$ cat config.mk
export PLATFORM = ihp-sg13g2
export DESIGN_NAME = sync_fifo_stream_flat
export DESIGN_NICKNAME = d
export VERILOG_FILES = /design/src/rtl/sync_fifo_pkg.sv /design/src/rtl/sync_fifo_stream_if.sv /design/src/rtl/sync_fifo_ram.sv /design/src/rtl/sync_fifo_stream.sv /design/src/flat_wrapper.sv
export SDC_FILE = /design/constraint.sdc
export NUM_CORES = 1
export LEC_CHECK = 0
export ABC_AREA = 1
export ABC_CLOCK_PERIOD_IN_PS = 1800
export BUFFER_PORTS_ARGS = -buffer_cell sg13g2_buf_2
export CAP_MARGIN = 20
export CORE_ASPECT_RATIO = 0.5
export CORE_UTILIZATION = 45
export CTS_CLUSTER_SIZE = 8
export DETAILED_ROUTE_END_ITERATION = 8
export SLEW_MARGIN = 20
export SYNTH_ARGS = -nofsm -noshare
export SYNTH_HDL_FRONTEND = slang
export SYNTH_SLANG_ARGS = --single-unit
$ cat constraint.sdc
create_clock -name clk -period 1.8 [get_ports clk]
set_clock_uncertainty 0.2 [all_clocks]
set_input_delay 0.36 -clock clk [delete_from_list [all_inputs] [get_ports clk]]
set_output_delay 0.36 -clock clk [all_outputs]
set_load 0.02 [all_outputs]
$ cat src/rtl/sync_fifo_pkg.sv
// sync_fifo_pkg: shared sizing helpers for the synchronous FIFO family
package sync_fifo_pkg;
  localparam int MIN_DEPTH = 2;
  function automatic int clog2(input int v);
    int r = 0;
    while ((1 << r) < v) r++;
    return r;
  endfunction
  // n entries, wraps after n-1 so non-power-of-two sizes work
  function automatic int ptr_inc(input int p, input int n);
    return (p + 1 >= n) ? 0 : p + 1;
  endfunction
endpackage

$ cat src/rtl/sync_fifo_stream_if.sv
// sync_fifo_stream_if: valid/ready stream bundle
interface sync_fifo_stream_if #(parameter int W = 32);
  logic [W-1:0] data;
  logic valid;
  logic ready;
  modport master (output data, valid, input ready);
  modport slave (input data, valid, output ready);
endinterface

$ cat src/rtl/sync_fifo_ram.sv
// sync_fifo_ram: W x N storage, registered write, asynchronous read
module sync_fifo_ram #(
  parameter int W = 32,
  parameter int N = 15,
  parameter int AW = 4
) (
  input  logic clk,
  input  logic we,
  input  logic [AW-1:0] waddr,
  input  logic [W-1:0] wdata,
  input  logic [AW-1:0] raddr,
  output logic [W-1:0] rdata
);
  logic [W-1:0] mem [N];
  always_ff @(posedge clk) if (we) mem[waddr] <= wdata;
  assign rdata = mem[raddr];
endmodule

$ cat src/rtl/sync_fifo_stream.sv
// sync_fifo_stream: FWFT stream FIFO of any DEPTH >= 2 with programmable flags and flush.
// Define SYNC_FIFO_STREAM_HWM_EN to enable the high-water-mark register.
module sync_fifo_stream
  import sync_fifo_pkg::*;
#(
  parameter int W = 32,
  parameter int DEPTH = 16,
  localparam int LW = clog2(DEPTH + 1)
) (
  input  logic clk,
  input  logic rst_n,
  input  logic flush,
  sync_fifo_stream_if.slave in_st,
  sync_fifo_stream_if.master out_st,
  input  logic [LW-1:0] af_thr,
  input  logic [LW-1:0] ae_thr,
  output logic [LW-1:0] level,
  output logic full,
  output logic empty,
  output logic afull,
  output logic aempty,
  output logic [LW-1:0] hwm
);
  localparam int PW = clog2(DEPTH - 1) > 0 ? clog2(DEPTH - 1) : 1;
  logic [PW-1:0] wr_ptr, rd_ptr;
  logic [W-1:0] ram_rdata;
  logic [LW-1:0] lvl_nxt;
  logic clr, push, pop, load, ram_empty, ram_rd, bypass, ram_wr;
  if (DEPTH < MIN_DEPTH) begin : g_depth_chk
    $error("sync_fifo_stream: DEPTH must be >= %0d", MIN_DEPTH);
  end
  assign clr = ~rst_n | flush;
  assign in_st.ready = rst_n & ~full & ~flush;
  assign push = in_st.valid & in_st.ready;
  assign pop = out_st.valid & out_st.ready;
  // the output register is always filled first, so the RAM holds level minus the head entry
  assign ram_empty = level == LW'(out_st.valid);
  assign load = ~out_st.valid | pop;
  assign ram_rd = load & ~ram_empty;
  assign bypass = load & ram_empty & push;
  assign ram_wr = push & ~bypass;
  assign lvl_nxt = clr ? '0 : level + LW'(push) - LW'(pop);
  assign full = level == LW'(DEPTH);
  assign empty = level == '0;
  assign afull = (af_thr > LW'(DEPTH)) | (level >= LW'(DEPTH) - af_thr);
  assign aempty = level <= ae_thr;
  always_ff @(posedge clk) begin
    level <= lvl_nxt;
    rd_ptr <= clr ? '0 : ram_rd ? PW'(ptr_inc(32'(rd_ptr), DEPTH - 1)) : rd_ptr;
    wr_ptr <= clr ? '0 : ram_wr ? PW'(ptr_inc(32'(wr_ptr), DEPTH - 1)) : wr_ptr;
    out_st.valid <= clr ? 1'b0 : load ? (~ram_empty | push) : out_st.valid;
    out_st.data <= !rst_n ? '0 : flush ? out_st.data : ram_rd ? ram_rdata : bypass ? in_st.data : out_st.data;
  end
  sync_fifo_ram #(.W(W), .N(DEPTH - 1), .AW(PW)) u_ram (
    .clk(clk),
    .we(ram_wr),
    .waddr(wr_ptr),
    .wdata(in_st.data),
    .raddr(rd_ptr),
    .rdata(ram_rdata)
  );
`ifdef SYNC_FIFO_STREAM_HWM_EN
  always_ff @(posedge clk) hwm <= clr ? '0 : (lvl_nxt > hwm) ? lvl_nxt : hwm;
`else
  assign hwm = '0;
`endif
`ifndef SYNTHESIS
  // producer must hold valid and data steady while stalled
  logic stall_q;
  logic [W-1:0] data_q;
  always_ff @(posedge clk) begin
    stall_q <= rst_n & ~flush & in_st.valid & ~in_st.ready;
    data_q <= in_st.data;
    if (stall_q && rst_n && !flush && !in_st.valid) $error("sync_fifo_stream: in_valid dropped while stalled");
    if (stall_q && rst_n && !flush && in_st.valid && in_st.data != data_q) $error("sync_fifo_stream: in_data changed while stalled");
  end
`endif
endmodule
$ cat src/flat_wrapper.sv
// flat-port wrapper written by rule: the top's interface ports become plain ports
module sync_fifo_stream_flat import sync_fifo_pkg::*;
#(
  parameter int W = 32,
  parameter int DEPTH = 16,
  localparam int LW = clog2(DEPTH + 1)
)
  (clk, rst_n, flush, af_thr, ae_thr, level, full, empty, afull, aempty, hwm, in_st_data, in_st_valid, in_st_ready, out_st_data, out_st_valid, out_st_ready);
  sync_fifo_stream_if #(.W(W)) in_st_i ();
  sync_fifo_stream_if #(.W(W)) out_st_i ();
  input  logic clk;
  input  logic rst_n;
  input  logic flush;
  input  logic [LW-1:0] af_thr;
  input  logic [LW-1:0] ae_thr;
  output logic [LW-1:0] level;
  output logic full;
  output logic empty;
  output logic afull;
  output logic aempty;
  output logic [LW-1:0] hwm;
  input wire logic [$bits(in_st_i.data)-1:0] in_st_data;
  input wire logic [$bits(in_st_i.valid)-1:0] in_st_valid;
  output wire logic [$bits(in_st_i.ready)-1:0] in_st_ready;
  output wire logic [$bits(out_st_i.data)-1:0] out_st_data;
  output wire logic [$bits(out_st_i.valid)-1:0] out_st_valid;
  input wire logic [$bits(out_st_i.ready)-1:0] out_st_ready;
  assign in_st_i.data = in_st_data;
  assign in_st_i.valid = in_st_valid;
  assign in_st_ready = in_st_i.ready;
  assign out_st_data = out_st_i.data;
  assign out_st_valid = out_st_i.valid;
  assign out_st_i.ready = out_st_ready;
  sync_fifo_stream #(.W(W), .DEPTH(DEPTH)) u_core (.clk(clk), .rst_n(rst_n), .flush(flush), .in_st(in_st_i), .out_st(out_st_i), .af_thr(af_thr), .ae_thr(ae_thr), .level(level), .full(full), .empty(empty), .afull(afull), .aempty(aempty), .hwm(hwm));
endmodule
$ cat ihp-sg13g2_excerpts/config.mk
# From ihp-sg13g2/config.mk (excerpt)
# A value set with ?= is a default, which the design's own settings replace.
export DONT_USE_CELLS += \
sg13g2_lgcp_1 \
sg13g2_sighold \
sg13g2_slgcp_1 \
sg13g2_dfrbp_2
export MIN_ROUTING_LAYER    ?= Metal2
export MAX_ROUTING_LAYER    ?= Metal5
$ cat ihp-sg13g2_excerpts/tech.lef
# From ihp-sg13g2/lef/sg13g2_tech.lef (excerpt)
LAYER Metal1
  TYPE ROUTING ;
  DIRECTION HORIZONTAL ;
  PITCH 0.42 ;
  WIDTH 0.16 ;
END Metal1
LAYER Metal2
  TYPE ROUTING ;
  DIRECTION VERTICAL ;
  PITCH 0.48 ;
  WIDTH 0.20 ;
END Metal2
LAYER Metal3
  TYPE ROUTING ;
  DIRECTION HORIZONTAL ;
  PITCH 0.42 ;
  WIDTH 0.20 ;
END Metal3
LAYER Metal4
  TYPE ROUTING ;
  DIRECTION VERTICAL ;
  PITCH 0.48 ;
  WIDTH 0.20 ;
END Metal4
LAYER Metal5
  TYPE ROUTING ;
  DIRECTION HORIZONTAL ;
  PITCH 0.42 ;
  WIDTH 0.20 ;
END Metal5
# From ihp-sg13g2/lef/sg13g2_stdcell.lef (excerpt)
SITE CoreSite
  CLASS CORE ;
  SIZE 0.48 BY 3.78 ;
END CoreSite
$ cat ihp-sg13g2_excerpts/setRC.tcl
# From ihp-sg13g2/setRC.tcl (excerpt)
# kohm/um and pF/um, for estimates until the routed wires are extracted.
set_layer_rc -layer Metal2 -resistance 2.53519E-03 -capacitance 1.69121E-04
set_layer_rc -layer Metal3 -resistance 1.54329E-03 -capacitance 1.82832E-04
set_layer_rc -layer Metal4 -resistance 6.31424E-04 -capacitance 1.66454E-04
set_layer_rc -layer Metal5 -resistance 6.84051E-04 -capacitance 8.57431E-05
set_wire_rc -signal -resistance 2.07259E-03 -capacitance 1.73072E-04
set_wire_rc -clock -resistance 2.48603E-03 -capacitance 1.44812E-04
$ cat ihp-sg13g2_excerpts/cells.lib
/* An excerpt, not the whole library; the values are those that the flow read. Cells: for some kinds
   of gate, the type with the most instances after synthesis of run 1. It also covers part of the
   worst setup path after synthesis of run 1. Delay tables are given for some arcs of that path, cut
   to the rows and columns near its slews and loads. Of an arc's conditions, only those that set its
   delay on the path are kept. Other cells, attributes and tables are omitted. */
/* ihp-sg13g2/lib/sg13g2_stdcell_typ_1p20V_25C.lib */
library (sg13g2_stdcell_typ_1p20V_25C) {
  delay_model : table_lookup;
  capacitive_load_unit (1,pf);
  leakage_power_unit : "1pW";
  time_unit : "1ns";
  voltage_unit : "1V";
  nom_temperature : 25;
  nom_voltage : 1.2;
  operating_conditions (sg13g2_stdcell_typ_1p20V_25C) {
    process : 1;
    temperature : 25;
    voltage : 1.2;
  }
  lu_table_template (TIMING_DELAY_7x7ds1) {
    variable_1 : input_net_transition;
    variable_2 : total_output_net_capacitance;
  }
  cell (sg13g2_a21oi_2) {
    area : 14.5152;
    pin (Y) {
      direction : "output";
      function : "!((A1*A2)+B1)";
      timing () {
        related_pin : "B1";
        timing_sense : negative_unate;
        timing_type : combinational;
        when : "(A1 * !A2)";
        cell_rise (TIMING_DELAY_7x7ds1) {
          index_1 ("0.0186, 0.0966");
          index_2 ("0.001, 0.0468");
          values ( \
            "0.0401992, 0.177198", \
            "0.0660543, 0.212434" \
          );
        }
      }
    }
    pin (A1) {
      direction : "input";
      capacitance : 0.00581304;
    }
    pin (A2) {
      direction : "input";
      capacitance : 0.00608028;
    }
    pin (B1) {
      direction : "input";
      capacitance : 0.00564011;
    }
  }
  cell (sg13g2_buf_16) {
    area : 45.36;
    pin (X) {
      direction : "output";
      function : "A";
      timing () {
        related_pin : "A";
        timing_sense : positive_unate;
        timing_type : combinational;
        cell_fall (TIMING_DELAY_7x7ds1) {
          index_1 ("0.0186, 0.0966");
          index_2 ("0.001, 0.3744, 0.624");
          values ( \
            "0.0631229, 0.12956, 0.165312", \
            "0.100157, 0.167888, 0.203552" \
          );
        }
      }
    }
    pin (A) {
      direction : "input";
      capacitance : 0.0170499;
    }
  }
  cell (sg13g2_buf_8) {
    area : 23.5872;
    pin (X) {
      direction : "output";
      function : "A";
      timing () {
        related_pin : "A";
        timing_sense : positive_unate;
        timing_type : combinational;
        cell_rise (TIMING_DELAY_7x7ds1) {
          index_1 ("0.0186, 0.0966, 0.174, 0.3294");
          index_2 ("0.001, 0.1872, 0.312");
          values ( \
            "0.0558704, 0.128711, 0.172578", \
            "0.0936785, 0.167695, 0.211413", \
            "0.118276, 0.194256, 0.23788", \
            "0.153844, 0.234287, 0.277558" \
          );
        }
      }
    }
    pin (A) {
      direction : "input";
      capacitance : 0.00856578;
    }
  }
  cell (sg13g2_dfrbpq_1) {
    area : 48.9888;
    cell_leakage_power : 510.516;
    pin (Q) {
      direction : "output";
      function : "IQ";
      timing () {
        related_pin : "CLK";
        timing_sense : non_unate;
        timing_type : rising_edge;
        cell_rise (TIMING_DELAY_7x7ds1) {
          index_1 ("0.0186, 0.0966");
          index_2 ("0.0234, 0.039");
          values ( \
            "0.221556, 0.264872", \
            "0.259702, 0.303134" \
          );
        }
      }
    }
    pin (CLK) {
      direction : "input";
      capacitance : 0.00276968;
    }
    pin (D) {
      direction : "input";
      capacitance : 0.00141962;
    }
    pin (RESET_B) {
      direction : "input";
      capacitance : 0.00508666;
    }
    ff (IQ,IQN) {
      clear : "RESET_B'";
      clocked_on : "CLK";
      next_state : "D";
    }
  }
  cell (sg13g2_nand2_1) {
    area : 7.2576;
    cell_leakage_power : 81.2456;
    pin (Y) {
      direction : "output";
      function : "!(A*B)";
    }
    pin (A) {
      direction : "input";
      capacitance : 0.00288593;
    }
    pin (B) {
      direction : "input";
      capacitance : 0.00297812;
    }
  }
  cell (sg13g2_nand2_2) {
    area : 10.8864;
    pin (Y) {
      direction : "output";
      function : "!(A*B)";
      timing () {
        related_pin : "A";
        timing_sense : negative_unate;
        timing_type : combinational;
        cell_rise (TIMING_DELAY_7x7ds1) {
          index_1 ("0.0186, 0.0966");
          index_2 ("0.001, 0.0468");
          values ( \
            "0.0204448, 0.0866931", \
            "0.0389719, 0.129352" \
          );
        }
      }
    }
    pin (A) {
      direction : "input";
      capacitance : 0.00559162;
    }
    pin (B) {
      direction : "input";
      capacitance : 0.00571313;
    }
  }
  cell (sg13g2_nor2_2) {
    area : 10.8864;
    pin (Y) {
      direction : "output";
      function : "!(A+B)";
      timing () {
        related_pin : "B";
        timing_sense : negative_unate;
        timing_type : combinational;
        cell_rise (TIMING_DELAY_7x7ds1) {
          index_1 ("0.0186, 0.0966");
          index_2 ("0.0234, 0.039, 0.0648");
          values ( \
            "0.0993172, 0.144975, 0.219761", \
            "0.133242, 0.179925, 0.255235" \
          );
        }
      }
    }
    pin (A) {
      direction : "input";
      capacitance : 0.00580332;
    }
    pin (B) {
      direction : "input";
      capacitance : 0.00560432;
    }
  }
  cell (sg13g2_o21ai_1) {
    area : 9.072;
    cell_leakage_power : 126.64;
    pin (Y) {
      direction : "output";
      function : "!((A1+A2)*B1)";
      timing () {
        related_pin : "A2";
        timing_sense : negative_unate;
        timing_type : combinational;
        cell_rise (TIMING_DELAY_7x7ds1) {
          index_1 ("0.0186, 0.0966");
          index_2 ("0.001, 0.0234");
          values ( \
            "0.0584838, 0.216364", \
            "0.0878974, 0.251992" \
          );
        }
      }
    }
    pin (A1) {
      direction : "input";
      capacitance : 0.00337155;
    }
    pin (A2) {
      direction : "input";
      capacitance : 0.0033406;
    }
    pin (B1) {
      direction : "input";
      capacitance : 0.00320963;
    }
  }
}
* Yosys cells after proc, flatten, opt, wreduce, memory -nomap -nowiden
Memories as Yosys holds them, arrays and structs flattened. A register that Yosys moved wholly into a read port is not among the register bits.
Index checks and enable logic that the tools add are counted.
** Word-level totals
- ROM bits :: 0
- Memories :: 1
- Bits in writable memories :: 480
- Output and inout port bits :: 48
- Logic and storage cells :: 47
- Input port bits :: 47
- Register bits :: 46
- Latch bits :: 0
** Cells by class
- Multipliers :: 0
- Reductions and logical operators :: 3
- Magnitude comparators :: 5
- Shifts and indexed selects :: 0
- Add/sub/neg operators :: 5
- Eq/ne operators :: 2
- Bitwise logic cells :: 18
- Div/mod/pow operators :: 0
- Multiplexer cells :: 8
** Memories
- u_core.u_ram.mem :: depth 15, width 32, read ports 1, clocked after Yosys merged registers in 1, write ports 1, RTL line sync_fifo_ram.sv:14 : logic [W-1:0] mem [N];
** Operators with widths (count)
- $mux W32 :: 2
- $mux W4 :: 4
- $add A4 B1 Y5 const B :: 2
- $ge A5 B4 Y1 const B :: 2
- $and A1 B1 Y1 :: 8
- $not A1 Y1 :: 6
- $add A5 B1 Y5 :: 1
- $eq A5 B1 Y1 :: 1
- $eq A5 B5 Y1 const B :: 1
- $ge A5 B5 Y1 :: 1
- $gt A5 B5 Y1 const B :: 1
- $le A5 B5 Y1 :: 1
- $logic_not A5 Y1 :: 1
- $sub A5 B1 Y5 :: 1
- $sub A5 B5 Y5 const A :: 1
- $or A1 B1 Y1 :: 4
- $mux W1 :: 2
- $reduce_and A2 Y1 :: 1
- $reduce_bool A2 Y1 :: 1

* Longest topological paths before layout
Gate-level depths: netlist of run 1.
- Depth in word-level cells :: 10
- Depth in mapped cells :: 13
- Gate-level depth less buffers :: 10

* By module
A second synthesis of run 1 with hierarchy kept.
** Unflattened totals
- Cell total of the unflattened synthesis :: 3210
- Area total of the unflattened synthesis :: 50765.0 um^2
** By module, submodules not included
- sync_fifo_ram :: seq. area each 23514.6 um^2, area each 46100.3 um^2, instances 1, cells each 2895
- sync_fifo_stream :: seq. area each 2253.5 um^2, area each 4664.7 um^2, instances 1, cells each 315

* Least setup slack after synthesis of run 1
OpenSTA, ideal clock, no wires.
- Kind :: flip-flop to flip-flop
- From :: register u_core.level[2]
- To :: memory u_core.u_ram.mem[10][0]
- Clock period less this slack :: 1675 ps
- Arrival :: 1346 ps
- Setup slack :: 125 ps
- Library setup time :: 128 ps
- Required time :: 1472 ps
- Buffers on the path :: 4
- Cell stages (with the launch flop) :: 13
- Path through :: dfrbpq_1 > buf_16 > nor2_2 > nand2_2 > nor2_2 > nor2_2 > nand2_2 > a21oi_2 > buf_8 > nand3_1 > buf_8 > buf_16 > o21ai_1
** Between the ends
- Word-level cells in the longest chain between the ends :: 10
- Elaborated cells between the ends (all ways) :: 12
- Those cells by class :: 2 x eq/ne; 2 x mux; 8 x bitwise
** RTL lines
- start, declared :: RTL line sync_fifo_stream.sv:17 : output logic [LW-1:0] level,
- start signal, assigned :: RTL line sync_fifo_stream.sv:48 : level <= lvl_nxt;
- $eq A5 B5 Y1 * :: RTL line sync_fifo_stream.sv:43 : assign full = level == LW'(DEPTH);
- via full :: RTL line flat_wrapper.sv:17 : output logic full;
- $not A1 Y1 * :: RTL line sync_fifo_stream.sv:33 : assign in_st.ready = rst_n & ~full & ~flush;
- $and A1 B1 Y1 * (2 in a row) :: RTL line sync_fifo_stream.sv:33
- via in_st_ready :: RTL line flat_wrapper.sv:24 : output wire logic [$bits(in_st_i.ready)-1:0] in_st_ready;
- $and A1 B1 Y1 * :: RTL line sync_fifo_stream.sv:34 : assign push = in_st.valid & in_st.ready;
- $and A1 B1 Y1 :: RTL line sync_fifo_stream.sv:40 : assign bypass = load & ram_empty & push;
- $not A1 Y1 :: RTL line sync_fifo_stream.sv:41 : assign ram_wr = push & ~bypass;
- $and A1 B1 Y1 * :: RTL line sync_fifo_stream.sv:41
- $mux W1 * :: RTL line sync_fifo_ram.sv:15 : always_ff @(posedge clk) if (we) mem[waddr] <= wdata;
- $mux W1 (not written as such) * :: RTL line sync_fifo_ram.sv:15
- end, declared :: RTL line sync_fifo_ram.sv:14
Mark *: on every way through the listed nets, which the timed path passes. The rest lies on a longest branch.

* Use of the excerpt's cells after synthesis of run 1
** Cells by type
- o21ai_1 :: count 558, area 5062.2 um^2
- dfrbpq_1 :: count 530, area 25964.1 um^2
- nand2_1 :: count 409, area 2968.4 um^2
- nand2_2 :: count 396, area 4311.0 um^2
- buf_16 :: count 85, area 3855.6 um^2
- buf_8 :: count 21, area 495.3 um^2
- nor2_2 :: count 9, area 98.0 um^2
- a21oi_2 :: count 1, area 14.5 um^2
- other types (24) :: count 1073, area 9095.4 um^2
- total :: count 3082, area 51864.4 um^2

* Slew, load and delay along the worst setup path after synthesis of run 1
OpenSTA, ideal clock, no wires.
** Launch
- Kind :: flip-flop to flip-flop
- Clock arrival at the launching flip-flop :: 0.0000 ns
** Arc by arc
- dfrbpq_1 :: pins CLK -> Q, transitions rise -> rise, slew at the input 0.0000 ns, fanout 2, load capacitance 0.0373 pF, arc delay 0.2511 ns
- buf_16 :: pins A -> X, transitions rise -> rise, slew at the input 0.1589 ns, fanout 6, load capacitance 0.0230 pF, arc delay 0.1178 ns
- nor2_2 :: pins A -> Y, transitions rise -> fall, slew at the input 0.0266 ns, fanout 4, load capacitance 0.0141 pF, arc delay 0.0431 ns
- nand2_2 :: pins A -> Y, transitions fall -> rise, slew at the input 0.0338 ns, fanout 1, load capacitance 0.0058 pF, arc delay 0.0314 ns
- nor2_2 :: pins B -> Y, transitions rise -> fall, slew at the input 0.0252 ns, fanout 2, load capacitance 0.0255 pF, arc delay 0.0533 ns
- nor2_2 :: pins B -> Y, transitions fall -> rise, slew at the input 0.0510 ns, fanout 2, load capacitance 0.0257 pF, arc delay 0.1201 ns
- nand2_2 :: pins A -> Y, transitions rise -> fall, slew at the input 0.1249 ns, fanout 6, load capacitance 0.0194 pF, arc delay 0.1052 ns
- a21oi_2 :: pins B1 -> Y, transitions fall -> rise, slew at the input 0.0845 ns, fanout 3, load capacitance 0.0203 pF, arc delay 0.1232 ns
- buf_8 :: pins A -> X, transitions rise -> rise, slew at the input 0.1163 ns, fanout 10, load capacitance 0.0292 pF, arc delay 0.1112 ns
- nand3_1 :: pins A -> Y, transitions rise -> fall, slew at the input 0.0323 ns, fanout 1, load capacitance 0.0084 pF, arc delay 0.0942 ns
- buf_8 :: pins A -> X, transitions fall -> fall, slew at the input 0.0976 ns, fanout 10, load capacitance 0.1120 pF, arc delay 0.1403 ns
- buf_16 :: pins A -> X, transitions fall -> fall, slew at the input 0.0583 ns, fanout 10, load capacitance 0.0503 pF, arc delay 0.0908 ns
- o21ai_1 :: pins A2 -> Y, transitions fall -> rise, slew at the input 0.0266 ns, fanout 1, load capacitance 0.0014 pF, arc delay 0.0644 ns
** At the end point
- Arrival :: 1.3463 ns
- Required time :: 1.4717 ns
- Setup slack :: 0.1254 ns

==> metrics.cfg, run 1 <==
[outcome]
failed_checks=max-fanout violations
status=finished with violations

[worst_hold_path]
hold_path.class=in2reg

[sta]
slew_headroom_pct=83.7
drv_fanout=1
max_freq_mhz=570
post-route-min-period_ns=1.75
slew_viol_final=0
worst_slew_pin_slew_ns=0.409
hold_ws_ns=0.0670
setup-violations-final=0
rsz0062_at_grt=yes
final-hold-violation-count=0
finalCritPeriodShare_pct=97.4

[synthesis]
yosysUniqueCellTypes=32
ys_seq_area_share_pct=50.1
yosys_warnings=1
synth_seq_cells=530
syn-instance-count=3082
synth_top_area_share_pct=50.1
synth.avg_cell_area_sq_um=16.8
synth_ff_type=dfrbpq_1
yosysTopAreaCell=dfrbpq_1
synth_area_sq_mm=0.0519
yosysMostFrequentCell=o21ai_1
synthTopCellsByArea=dfrbpq_1 50%, o21ai_1 9.8%, nand2_2 8.3%, buf_16 7.4%, nand2_1 5.7%
yosys-top-cells-count=558 x o21ai_1, 530 x dfrbpq_1, 409 x nand2_1, 396 x nand2_2, 257 x nand3_1

[pwr]
power.density_mw_per_mm2=485
power_mw=30.5
p_leak_nw=3630
vdd_drop_max_mv=27.0

[route]
route.metal4.wl_um=2490
drtAntennaViolNets=0
drt_pass1_iterations=4
via_per_inst=5.57
vias=22610
metal3_length_um=54800
drc=0
wl_um=110000
drt_iter0_markers=1043
wl_metal2_um=53000
avgRoutedWirePerCell_um=27.1

[placed_design]
gp_congestion=0.445
dpl.hpwl_um=82400
numPortBuffers=89

[grt]
grt_start_max_net_pins=17
grt_use_total_pct=9.71
grt_pass1_wl_um=163000
grt_pass1_vias=22727
grt_overflow_total=0
antenna_found_initial=0

[critical_path]
critical_path_class=reg2reg
arrival_ns=1.75
worst_setup_path_end_kind=flop
crit_required_ns=1.80
worst_setup_path_start_kind=flop
cp_max_fo=8

[floorplanning]
die_w_um=515
coreArea_sq_mm=0.114
initial_core_util_pct=45.4
die_area_sq_mm=0.142
fp.dieH_um=275
tap_cells=0
io_pins=95
rows=63

[clock_tree]
clockBufferDepth=3
clkSinkCount=530
htree_levels=4
cts_buffers=84
cts-root-buf=buf_16
ctsHoldBuffers=0
clk_pin_slew_ns=0.02
clock_latency_ns=0.33
tritoncts=done

[layout]
syn2layout_area_growth_pct=21.2
diodes=0
final.fill_count=6140
fin_nets=4097
layout-drive-gt1-share_pct=23.1

[job]
cap_violations=0

[state kept, by name, indices dropped and copies added, names as in the netlist, named ones only]
signal               flops
u_core.u_ram.mem       480
u_core.wr_ptr            4
u_core.level             5
u_core.rd_ptr            4
u_core.out_st.data      32
u_core.out_st.valid      1
[cell usage in the layout, fill, tap and decap left out]
master    Yosys  final
inv_4         1      1
tielo         1      5
inv_1       147    147
a21oi_1     180    180
buf_16       85    123
buf_1        99    209
buf_4        16     80
and2_1        1      1
nand4_1       1      1
dfrbpq_2      0      5
xnor2_1       3      3
inv_8         1      2
nand2_1     409    402
xor2_1        2      2
nor2_1      103    101
nor2b_1       2      2
nor2b_2       2      2
a21o_1        2      2
a22oi_1       5      5
tiehi         1    530
nand2_2     396    403
dfrbpq_1    530    525
buf_2        50    181
nand2b_2      1      1
nor3_1       20     20
a21oi_2       1      1
inv_2         4      3
o21ai_1     558    558
nand3b_1     32     32
buf_8        21    125
nand2b_1    142    142
nor2_2        9     11
nand3_1     257    257
[repair_timing]
item,CTS,global route
gates resized for setup,10,176
setup buffers,7,31
setup endpoints to repair,198,423
pin swaps,2,10
[power by group]
part / switching (mW) / total (mW) / internal [mW]
Clock: 3.86 / 11.8 / 7.90
Combinational: 1.27 / 2.03 / 0.766
Sequential: 0.184 / 16.7 / 16.5
[final timing paths]
check | from | end | slack (ns) | cells after the start
setup / recovery | flop | u_core.out_st.data[20]$_SDFFE_PN0P_ | 0.05 | 11
hold reg to reg | u_core.u_ram.mem[0][14]$_DFFE_PP_ | u_core.u_ram.mem[0][14]$_DFFE_PP_ | 0.08 | 2
setup reg to reg | flop | u_core.out_st.data[20]$_SDFFE_PN0P_ | 0.05 | 11
hold / removal | in_st_data[27] | u_core.out_st.data[27]$_SDFFE_PN0P_ | 0.07 | 3
[worst max-delay path, cell delays in order (launching register included)]
cell,delay (ns)
dfrbpq_1,0.20
inv_2,0.09
buf_2,0.18
buf_2,0.17
buf_1,0.14
a21oi_1,0.05
o21ai_1,0.07
nand3_1,0.12
nand3_1,0.06
nand3_1,0.15
buf_2,0.14
a21oi_1,0.07
[layout make-up]
type,count,area [sq um],area share [%]
sequential,530,26000,41.3
multi-input combinational,2126,19300,30.7
timing repair buffer,620,8400,13.4
clock buffer,98,4450,7.07
tie,535,3880,6.18
inverter,153,869,1.38
[kinds of logic (layout without fill, tap and decap cells)]
family / count (synthesis) / in the layout / share of synthesized area [%]
AND/OR/NAND/NOR: 1375 / 1375 / 23.9
AO/OA/AOI/OAI: 746 / 746 / 13.1
flip-flops: 530 / 530 / 50.1
buffers and inverters: 424 / 871 / 12.8
XOR/XNOR: 5 / 5 / 0.140
other: 2 / 535 / 0.0280
[metal layers]
layer | up-vias | track usage [%] | share of wire (%)
Metal5 | - | 0 | 0.0091
Metal4 | 2 | 0.111 | 2.3
Metal3 | 385 | 17.9 | 50
Metal2 | 10278 | 21.0 | 48
Metal1 | 11945 | - | -
[metrics by stage]
stage	instances	cell area, sq um	setup slack (ns)	setup TNS, ns	util, %
after global routing	4062	62900	-0.0802	-7.02	55.1
after global placement	3932	56700	-0.175	-23.83	49.6
after floorplan	3615	55700	0.125	0	-
final	4062	62900	0.0460	0	55.1
after detailed placement	3932	56700	-0.178	-27.89	49.6
after CTS	4037	61300	-0.00338	-0.00338	53.6
No activity file was read; power rests on OpenSTA's default activity.
==> run 2: changes to the inputs <==
--- a/config.mk
+++ b/config.mk
@@ -13,6 +13,7 @@
 export CORE_UTILIZATION = 45
 export CTS_CLUSTER_SIZE = 8
 export DETAILED_ROUTE_END_ITERATION = 8
+export SETUP_SLACK_MARGIN = 0.15
 export SLEW_MARGIN = 20
 export SYNTH_ARGS = -nofsm -noshare
 export SYNTH_HDL_FRONTEND = slang
==> run 2 against run 1 <==
The run still ends with max-fanout violations unresolved. Routed wire length rose by 7.0%. Register-to-register slack improved by 0.03 ns. Global-route usage is 0.16 points higher. Worst hold slack lost 0.0032 ns. Highest routed layer unchanged.
==> metrics.cfg, run 2 (synthesis gave the netlist of run 1 again) <==
[clock_tree]
htree_levels=4  ; unchanged
cts-root-buf=buf_16
ctsHoldBuffers=0  ; unchanged
clock_latency_ns=0.32  ; about the same
clk_pin_slew_ns=0.02  ; about the same
clkSinkCount=530  ; unchanged
clockBufferDepth=3  ; unchanged
tritoncts=done
cts_buffers=84  ; unchanged

[grt]
grt_use_total_pct=9.87  ; +0.16 points
grt_overflow_total=0  ; unchanged
grt-busiest-layer=Metal2
globalRoutemetal4Util_pct=0.0938  ; -0.018 points
grt_start_max_net_pins=17  ; unchanged
grt_pass1_wl_um=166000  ; +1.4%
grtUsagemetal3_pct=18.5  ; +0.54 points
antenna_found_initial=0  ; unchanged
grt_pass1_vias=22941  ; +0.94%
use_metal2_pct=21.0  ; +0.044 points

[layout]
final_cell_mix=558 x o21ai_1, 530 x tiehi, 523 x dfrbpq_1
final.fill_count=5576  ; -9.2%
diodes=0  ; unchanged
largestRegisters=u_core.u_ram.mem x480, u_core.out_st.data x32, u_core.level x5
finalNonFillerCells=4127  ; +1.6%
fin_nets=4162  ; +1.6%
final_common_cell=o21ai_1
layout-drive-gt1-share_pct=26.6  ; +3.5 points
top_register=u_core.u_ram.mem
largest_reg_flops=480  ; unchanged
syn2layout_area_growth_pct=31.3

[floorplanning]
io_pins=95  ; unchanged
initial_core_util_pct=45.4  ; unchanged
tap_cells=0  ; unchanged
die_w_um=515  ; unchanged
die_area_sq_mm=0.142  ; unchanged
coreArea_sq_mm=0.114  ; unchanged
fp.dieH_um=275  ; unchanged
rows=63  ; unchanged

[placed_design]
dpl.hpwl_um=82900  ; +0.57%
numPortBuffers=89  ; unchanged
gp_congestion=0.461  ; +3.7%
place_inst=3917  ; -0.38%
pre_cts_ws_ns=-0.151  ; +0.0268 ns

[sta]
max_freq_mhz=579  ; +1.5%
finalCritPeriodShare_pct=96.0  ; -1.4 points
post-route-min-period_ns=1.73  ; -0.0257 ns
fin_ws_ns=0.0717  ; +0.0257 ns
worst_slew_pin_slew_ns=0.355  ; -0.0546 ns
final-hold-violation-count=0  ; unchanged
finalSetupTns_ns=0  ; unchanged
slew_viol_final=0  ; unchanged
slew_headroom_pct=85.9  ; +2.2 points
hold_ws_ns=0.0638  ; -0.00320 ns
rsz0062_at_grt=yes
drv_fanout=1  ; unchanged
setup-violations-final=0  ; unchanged

[route]
drt_iter0_markers=1369  ; +31%
avgRoutedWirePerCell_um=28.6  ; +5.3%
via_per_inst=5.68  ; +2.1%
wl_um=118000  ; +7.0%
drc=0  ; unchanged
vias=23450  ; +3.7%
drt_pass1_iterations=5  ; +1
drtAntennaViolNets=0  ; unchanged

[critical_path]
cp_top_family=buffers and inverters
critical_path_class=reg2reg
worst-path-buf-inv=6  ; +1
crit_slowest_cell=dfrbpq_2
crit_required_ns=1.79  ; about the same
slowest_delay_ns=0.19  ; about the same
arrival_ns=1.71  ; -0.04 ns
cp_max_fo=8  ; unchanged
worst_setup_path_end_kind=flop
critical_path.cell_chain=nor2_2, nand3_1, nor2_2, a21oi_2, buf_8, buf_1, nand3_1, buf_4, buf_8, buf_16, buf_1, nand2_2, o21ai_1
worst_setup_path_start_kind=flop

[pwr]
power.density_mw_per_mm2=454  ; -6.5%
vdd_drop_max_mv=23.7  ; -12%
p_leak_nw=3480  ; -4.1%

[worst_hold_path]
hold_path.class=in2reg

[job]
cap_violations=0  ; unchanged

[outcome]
status=finished with violations
failed_checks=max-fanout violations

-- run 2: stage by stage --
step / utilization [%] / power, mW / area [sq um]
final: 59.6 / 30.9 / 68100
after CTS: 54.0 / 30.5 / 61600
after global placement: 49.2 / 18.8 / 56200
after detailed placement: 49.2 / 18.8 / 56200
after global routing: 59.6 / 31.6 / 68100
after floorplan: - / 18.1 / 55700
-- run 2: final timing paths --
path / cells after the start / slack, ns / startpoint / to
worst max-delay path: 13 / 0.07 / u_core.level[2]$_SDFF_PP0_ / u_core.u_ram.mem[9][24]$_DFFE_PP_
worst min-delay path: 3 / 0.06 / in_st_data[8] / u_core.u_ram.mem[5][8]$_DFFE_PP_
worst min register to register: 2 / 0.08 / u_core.u_ram.mem[14][31]$_DFFE_PP_ / u_core.u_ram.mem[14][31]$_DFFE_PP_
worst max register to register: 13 / 0.07 / u_core.level[2]$_SDFF_PP0_ / u_core.u_ram.mem[9][24]$_DFFE_PP_
-- run 2: area by class of cell --
class                   instances  area (sq um)  area share (%)
flip-flops and latches        530         26000            38.1
multi-input cells            2126         19700            28.9
repair buffers                685         13200            19.4
clock buffers                  98          4450            6.53
tie cells                     535          3880            5.70
inverters                     153           907            1.33
-- run 2: worst min-delay path, delay by kind of cell --
kind	cells	cell delay, ns
buf+inv	2	0.13
compound gates	1	0.07
-- run 2: where the power goes --
part	internal, mW	total [mW]	switching, mW
sequential	16.5	16.7	0.190
combinational	1.04	2.42	1.38
clock	7.90	11.8	3.85
total	25.5	30.9	5.42
-- run 2: layer usage --
metal,routed length [um],part of all wire [%]
Metal5,48,0.041
Metal4,3730,3.2
Metal3,56700,48
Metal2,57600,49
-- run 2: repair_timing --
action | in CTS | in global routing
endpoints found under the setup margin | 447 | 488
setup buffers | 29 | 83
pin swaps | 9 | 58
gates resized for setup | 109 | 533
